--- config.mk ---
export PLATFORM = asap7
export DESIGN_NAME = memshare_rqst_profiler
export DESIGN_NICKNAME = d
export VERILOG_FILES = /design/src/rtl/memshare_rqst_profiler.sv
export SDC_FILE = /design/constraint.sdc
export NUM_CORES = 1
export LEC_CHECK = 0
export ABC_AREA = 1
export CORE_MARGIN = 1
export CORE_UTILIZATION = 46
export CORNER = WC
export CTS_CLUSTER_SIZE = 24
export DETAILED_ROUTE_END_ITERATION = 16
export DONT_BUFFER_PORTS = 1
export MAX_ROUTING_LAYER = M5
export SYNTH_ARGS = -nofsm -noshare
export SYNTH_HDL_FRONTEND = slang
export SYNTH_SLANG_ARGS = --single-unit
--- constraint.sdc ---
# times in ps, capacitances in fF
create_clock -name sys_clk -period 2090 [get_ports sys_clk]
set_clock_uncertainty 15 [all_clocks]
set_input_delay 209 -clock sys_clk [delete_from_list [all_inputs] [get_ports sys_clk]]
set_output_delay 209 -clock sys_clk [all_outputs]
set_load 2 [all_outputs]
--- src/rtl/memshare_rqst_profiler.sv ---
// memshare_rqst_profiler
//   Arrival-requestor profiler in front of the memShare L1PA control regFile.
//   Incoming share-group request patterns are queued in a small FIFO. The FSM
//   takes the head entry and runs the three memShare DRCs on it:
//     DRC1 : each active requestor's address is in its group's bank set
//     DRC2 : no address is shared by more than MAX_ALLOC_SEQ_NUM requestors
//     DRC3 : the pattern has at least one active requestor
//   A legal pattern is sent out as one or two regFile page lookups (isGtr
//   pointer on alloc_seqptr). An illegal pattern is dropped, drc_viol pulses,
//   and the failing DRC bits are ORed into the sticky drc_err.
//   Optional build macro MEMSHARE_PROFILE_STATS_EN adds the saturating
//   stat_arr_cnt / stat_viol_cnt counters and their output ports.
module memshare_rqst_profiler #(
  parameter int                          SHARE_GROUP_SIZE   = 5,
  parameter int                          RQST_ADDR_BITWIDTH = 2,
  parameter int                          TRACK_DEPTH        = 4,
  parameter logic [SHARE_GROUP_SIZE-1:0] SHARE_COL_CONFIG   = 5'b10101,
  parameter int                          PAGE_ADDR_WIDTH    = 5
) (
  input  logic                                         sys_clk,
  input  logic                                         rstn,
  input  logic                                         rqst_valid,
  output logic                                         rqst_ready,
  input  logic [SHARE_GROUP_SIZE-1:0]                  rqst_flag,
  input  logic [SHARE_GROUP_SIZE*RQST_ADDR_BITWIDTH-1:0] rqst_addr,
  output logic                                         alloc_valid,
  input  logic                                         alloc_ready,
  output logic [PAGE_ADDR_WIDTH-1:0]                   alloc_page,
  output logic                                         alloc_seqptr,
  output logic                                         drc_viol,
  output logic [2:0]                                   drc_err,
  input  logic                                         drc_err_clr
`ifdef MEMSHARE_PROFILE_STATS_EN
  ,
  output logic [15:0]                                  stat_arr_cnt,
  output logic [15:0]                                  stat_viol_cnt
`endif
);

  localparam int ADDR_W            = SHARE_GROUP_SIZE * RQST_ADDR_BITWIDTH;
  localparam int PTR_W             = (TRACK_DEPTH > 1) ? $clog2(TRACK_DEPTH) : 1;
  localparam int CNT_W             = $clog2(TRACK_DEPTH + 1);
  localparam int SEQ_CNT_W         = $clog2(SHARE_GROUP_SIZE + 1);
  localparam int NUM_ADDR          = 1 << RQST_ADDR_BITWIDTH;
  localparam int MAX_ALLOC_SEQ_NUM = 2;

  typedef enum logic [1:0] {
    S_IDLE,
    S_CHECK,
    S_ISSUE
  } state_t;

  // Pattern FIFO storage and pointers
  logic [SHARE_GROUP_SIZE-1:0] r_mem_flag [TRACK_DEPTH];
  logic [ADDR_W-1:0]           r_mem_addr [TRACK_DEPTH];
  logic [PTR_W-1:0]            r_wr_ptr;
  logic [PTR_W-1:0]            r_rd_ptr;
  logic [CNT_W-1:0]            r_count;

  // FSM state and registered outputs
  state_t                      r_state;
  logic                        r_need2;
  logic                        r_alloc_valid;
  logic [PAGE_ADDR_WIDTH-1:0]  r_alloc_page;
  logic                        r_alloc_seqptr;
  logic                        r_drc_viol;
  logic [2:0]                  r_drc_err;

  // Combinational datapath
  logic                        w_full;
  logic                        w_empty;
  logic                        w_push;
  logic                        w_pop;
  logic [SHARE_GROUP_SIZE-1:0] w_head_flag;
  logic [ADDR_W-1:0]           w_head_addr;
  logic [RQST_ADDR_BITWIDTH-1:0] w_a;
  logic [SEQ_CNT_W-1:0]        w_seq_cnt;
  logic                        w_drc1;
  logic                        w_drc2;
  logic                        w_drc3;
  logic                        w_need2;
  logic                        w_fail;

  assign w_full      = (r_count == CNT_W'(TRACK_DEPTH));
  assign w_empty     = (r_count == '0);
  assign w_push      = rqst_valid && !w_full;
  assign w_head_flag = r_mem_flag[r_rd_ptr];
  assign w_head_addr = r_mem_addr[r_rd_ptr];
  assign w_fail      = w_drc1 || w_drc2 || w_drc3;

  assign rqst_ready   = !w_full;
  assign alloc_valid  = r_alloc_valid;
  assign alloc_page   = r_alloc_page;
  assign alloc_seqptr = r_alloc_seqptr;
  assign drc_viol     = r_drc_viol;
  assign drc_err      = r_drc_err;

  // DRC evaluation of the FIFO head pattern
  always_comb begin
    w_drc1    = 1'b0;
    w_drc2    = 1'b0;
    w_drc3    = (w_head_flag == '0);
    w_need2   = 1'b0;
    w_a       = '0;
    w_seq_cnt = '0;
    // Bank parity: shared (GP2) columns use odd banks, GP1 columns even banks
    for (int unsigned i = 0; i < SHARE_GROUP_SIZE; i++) begin
      w_a = w_head_addr[i*RQST_ADDR_BITWIDTH +: RQST_ADDR_BITWIDTH];
      if (w_head_flag[i]) begin
        if (32'(w_a) > 32'd3) begin
          w_drc1 = 1'b1;
        end else if (w_a[0] != SHARE_COL_CONFIG[i]) begin
          w_drc1 = 1'b1;
        end
      end
    end
    // Worst-case sharing count over every possible bank address
    for (int unsigned v = 0; v < NUM_ADDR; v++) begin
      w_seq_cnt = '0;
      for (int unsigned i = 0; i < SHARE_GROUP_SIZE; i++) begin
        w_a = w_head_addr[i*RQST_ADDR_BITWIDTH +: RQST_ADDR_BITWIDTH];
        if (w_head_flag[i] && (w_a == RQST_ADDR_BITWIDTH'(v))) begin
          w_seq_cnt = w_seq_cnt + SEQ_CNT_W'(1);
        end
      end
      if (w_seq_cnt > SEQ_CNT_W'(MAX_ALLOC_SEQ_NUM)) begin
        w_drc2 = 1'b1;
      end else if (w_seq_cnt == SEQ_CNT_W'(MAX_ALLOC_SEQ_NUM)) begin
        w_need2 = 1'b1;
      end
    end
  end

  // Head pop: dropped in CHECK, or accepted final allocation sequence in ISSUE
  always_comb begin
    w_pop = 1'b0;
    case (r_state)
      S_CHECK: w_pop = w_fail;
      S_ISSUE: w_pop = alloc_ready && !(r_need2 && !r_alloc_seqptr);
      default: w_pop = 1'b0;
    endcase
  end

  // FIFO pattern storage (no reset needed; validity comes from the pointers)
  always_ff @(posedge sys_clk) begin
    if (w_push) begin
      r_mem_flag[r_wr_ptr] <= rqst_flag;
      r_mem_addr[r_wr_ptr] <= rqst_addr;
    end
  end

  // FIFO pointers and occupancy; a pop never frees space for a same-cycle push
  always_ff @(posedge sys_clk or posedge rstn) begin
    if (rstn) begin
      r_wr_ptr <= '0;
      r_rd_ptr <= '0;
      r_count  <= '0;
    end else begin
      if (w_push) begin
        r_wr_ptr <= (r_wr_ptr == PTR_W'(TRACK_DEPTH - 1)) ? '0 : r_wr_ptr + PTR_W'(1);
      end
      if (w_pop) begin
        r_rd_ptr <= (r_rd_ptr == PTR_W'(TRACK_DEPTH - 1)) ? '0 : r_rd_ptr + PTR_W'(1);
      end
      case ({w_push, w_pop})
        2'b10:   r_count <= r_count + CNT_W'(1);
        2'b01:   r_count <= r_count - CNT_W'(1);
        default: r_count <= r_count;
      endcase
    end
  end

  // Profiler FSM with registered lookup and DRC outputs
  always_ff @(posedge sys_clk or posedge rstn) begin
    if (rstn) begin
      r_state        <= S_IDLE;
      r_need2        <= 1'b0;
      r_alloc_valid  <= 1'b0;
      r_alloc_page   <= '0;
      r_alloc_seqptr <= 1'b0;
      r_drc_viol     <= 1'b0;
      r_drc_err      <= '0;
    end else begin
      r_drc_viol <= 1'b0;
      if (drc_err_clr) begin
        r_drc_err <= '0;
      end
      case (r_state)
        S_IDLE: begin
          if (!w_empty) begin
            r_state <= S_CHECK;
          end
        end
        S_CHECK: begin
          r_need2 <= w_need2;
          if (w_fail) begin
            // A new violation lands on top of a same-cycle clear
            r_drc_viol <= 1'b1;
            r_drc_err  <= (drc_err_clr ? 3'b000 : r_drc_err) | {w_drc3, w_drc2, w_drc1};
            r_state    <= S_IDLE;
          end else begin
            r_alloc_valid  <= 1'b1;
            r_alloc_page   <= PAGE_ADDR_WIDTH'(w_head_flag);
            r_alloc_seqptr <= 1'b0;
            r_state        <= S_ISSUE;
          end
        end
        S_ISSUE: begin
          if (alloc_ready) begin
            if (r_need2 && !r_alloc_seqptr) begin
              r_alloc_seqptr <= 1'b1;
            end else begin
              r_alloc_valid <= 1'b0;
              r_state       <= S_IDLE;
            end
          end
        end
        default: r_state <= S_IDLE;
      endcase
    end
  end

`ifdef MEMSHARE_PROFILE_STATS_EN
  logic [15:0] r_stat_arr;
  logic [15:0] r_stat_viol;

  assign stat_arr_cnt  = r_stat_arr;
  assign stat_viol_cnt = r_stat_viol;

  // Saturating arrival / violation counters; an event on a clear cycle counts
  always_ff @(posedge sys_clk or posedge rstn) begin
    if (rstn) begin
      r_stat_arr  <= '0;
      r_stat_viol <= '0;
    end else begin
      if (drc_err_clr) begin
        r_stat_arr <= {15'd0, w_push};
      end else if (w_push && (r_stat_arr != '1)) begin
        r_stat_arr <= r_stat_arr + 16'd1;
      end
      if (drc_err_clr) begin
        r_stat_viol <= {15'd0, r_drc_viol};
      end else if (r_drc_viol && (r_stat_viol != '1)) begin
        r_stat_viol <= r_stat_viol + 16'd1;
      end
    end
  end
`endif

endmodule

==> impl_metrics.env <==
export IMPL_routed_wl_mm=1.198
export IMPL_root_buffer="BUFx4"
export IMPL_chipHeight_um=14.38
export IMPL_wire_per_inst_um=1.852
export IMPL_grt_pass1_vias=4044
export IMPL_synthFlopType="DFFHQNx1"
export IMPL_cts_tree="done"
export IMPL_cts_buffer_depth=2
export IMPL_cp_end_kind="flip-flop"
export IMPL_path_max_fanout=29
export IMPL_synth_top_area_share_pct=24.82
export IMPL_viasPerCell=6.586
export IMPL_dr_pass1_iters=4
export IMPL_rrSetupSlack_ps=1005
export IMPL_maxCapViolCount=0
export IMPL_gp_congestion=0.6155
export IMPL_fillers=771
export IMPL_worst_r2r_endpoint="alloc_page[2]"
export IMPL_holdBufCountCts=0
export IMPL_grt_start_max_net_pins=34
export IMPL_cts_buffers=9
export IMPL_worstSetupStartpointType="flip-flop"
export IMPL_post_route_period_util_pct=51.90
export IMPL_layout_commonest_cell="NOR2x1"
export IMPL_reg2reg_depth=18
export IMPL_drive_above_1_share_pct=17.59
export IMPL_antenna_cells=0
export IMPL_worstSetupPathType="reg -> reg"
export IMPL_min_to="r_count[1]"
export IMPL_hold_violations=0
export IMPL_hpwl_um=904.1
export IMPL_cts_resized=0
export IMPL_multi_input_area_um2=40.18
export IMPL_cp_arrival_ps=1136
export IMPL_min_period_ps=1085
export IMPL_rows=45
export IMPL_drc=0
export IMPL_min_path_cells=1
export IMPL_relSlewSlack_pct=22.33
export IMPL_port_buffers=0
export IMPL_hp_class="reg -> reg"
export IMPL_ios=32
export IMPL_status="finished, final reports clean"
export IMPL_tns_ps=0
export IMPL_h_tree_depth=3
export IMPL_grt_pass1_wl_mm=1.988
export IMPL_initial_core_util_pct=47.12
export IMPL_grt_overflow=0
export IMPL_synth_area_um2=70.49
export IMPL_nets=576
export IMPL_final_cell_mix="NOR2x1, NAND2x1, DFFHQNx1"
export IMPL_synthTopCellsByArea="DFFHQNx1, DFFASRHQNx1, NOR2x1"
export IMPL_cts_setup_buffers=0
export IMPL_path_clk_slew_ps=40
export IMPL_register_area_um2=25.46
export IMPL_max_freq_mhz=921.9
export IMPL_yosysUniqueCellTypes=38
export IMPL_drv_slew=0
export IMPL_coreArea_um2=149.6
export IMPL_yosysSeqAreaShare_pct=36.11
export IMPL_yosys_area_top_type="DFFHQNx1"
export IMPL_area_growth_pct=5.109
export IMPL_hold_start="r_count[1]"
export IMPL_worstMarginPinSlew_ps=248.6
export IMPL_avgSynthCellArea_um2=0.1303
export IMPL_ant_nets=0
export IMPL_synth_cells=541
export IMPL_async_flop_share_pct=25.93
export IMPL_dieWidth_um=14.38
export IMPL_rsz0062_at_grt="false"
export IMPL_clk_latency_ps=96
export IMPL_track_usage_pct=9.763
export IMPL_worst_ep_required_time_ps=2141
export IMPL_drt_initial_drc_count=93
export IMPL_regToRegStartpoint="r_rd_ptr[0]"
export IMPL_clock_sinks=81
export IMPL_num_vias=4261
export IMPL_die_area_um2=206.8
export IMPL_yosys_warnings=1
export IMPL_setup_violations=0
export IMPL_synth_seq_cells=81
## worst max-delay path: stages, from the launching register on
cell and delay (ps):
DFFASRHQNx1 117, BUFx2 142, OAI21x1 38, NOR2x1 26, NOR2x1 52, NAND3x1 81, NOR2x1 49, INVx1 43
NAND2x1 22, XOR2x2 47, FAx1 127, INVx1 36, AOI21x1 29, NOR2x2 23, NAND3x1 24, NOR2x1 75
INVx1 49, NOR2x1 22, AO21x1 28
## layer usage
metal	track usage, %	up-vias	routed length (µm)
M7	-	-	0
M6	-	0	0
M5	2.310	0	32
M4	2.293	29	69
M3	14.14	128	561
M2	18.01	2351	534
M1	-	1753	-
## synth_stat cells (all sizes together), types with 2 or more instances
| cell | number |
|---|---|
| BUF | 27 |
| DFFHQN | 60 |
| NAND2 | 74 |
| NOR2 | 91 |
| FA | 4 |
| AO32 | 4 |
| DFFASRHQN | 21 |
| NOR3 | 7 |
| NAND3 | 18 |
| OR3 | 10 |
| AOI21 | 18 |
| OA22 | 4 |
| OA21 | 46 |
| XOR2 | 12 |
| AND2 | 4 |
| OAI21 | 43 |
| OAI22 | 8 |
| AND4 | 2 |
| INV | 53 |
| AO21 | 29 |
## cell families (layout without fill, tap and decap cells)
family	Yosys count	count (layout)	share of synthesized area, %
simple gates	209	209	29.20
buf+inv	80	76	6.825
other cells	1	21	0.06205
flops	81	81	36.11
compound gates	154	154	23.87
xor+xnor	12	12	2.771
fa+ha+maj	4	4	1.158
## metrics by stage
stage	area (µm²)	instances	setup slack, ps	utilization, %	hold WS (ps)
after global placement	72.13	631	1046	48.22	74.68
after floorplan	71.37	561	1189	-	71.18
after global routing	74.10	647	946.7	49.53	82.63
after CTS	74.10	647	1010	49.53	76.60
after detailed placement	72.13	631	1018	48.22	77.30
final	74.10	647	1005	49.53	75.34
## area by class of cell
cell class | instances | area share (%)
Timing Repair Buffer | 7 | 0.6887
Clock buffer | 13 | 2.322
Inverter | 53 | 3.286
Tie cell | 21 | 1.240
Clock inverter | 3 | 0.3345
Sequential cell | 81 | 34.36
Multi-Input combinational cell | 379 | 54.23
Tap cell | 90 | 3.542
## state kept, by name, indices dropped and copies added, names as in the netlist
register	cells
r_state	2
r_count	3
r_rd_ptr	2
r_need2	1
r_mem_addr	40
r_mem_flag	20
drc_err	3
drc_viol	1
alloc_page	5
r_wr_ptr	2
alloc_valid	1
alloc_seqptr	1
## worst max path at each step
stage	start	endpoint	cells after the start
after global routing	r_rd_ptr[0]	alloc_page[2]	18
after CTS	r_rd_ptr[1]	alloc_page[2]	19
after floorplan	r_rd_ptr[1]	r_count[0]	18
after detailed placement	r_rd_ptr[1]	alloc_page[2]	19
after global placement	r_rd_ptr[0]	alloc_page[2]	18
final	r_rd_ptr[0]	alloc_page[2]	18
Power is left out: the tool's default activity adds up to more than one toggle a clock period on the data nets, which glitch-free logic cannot reach.
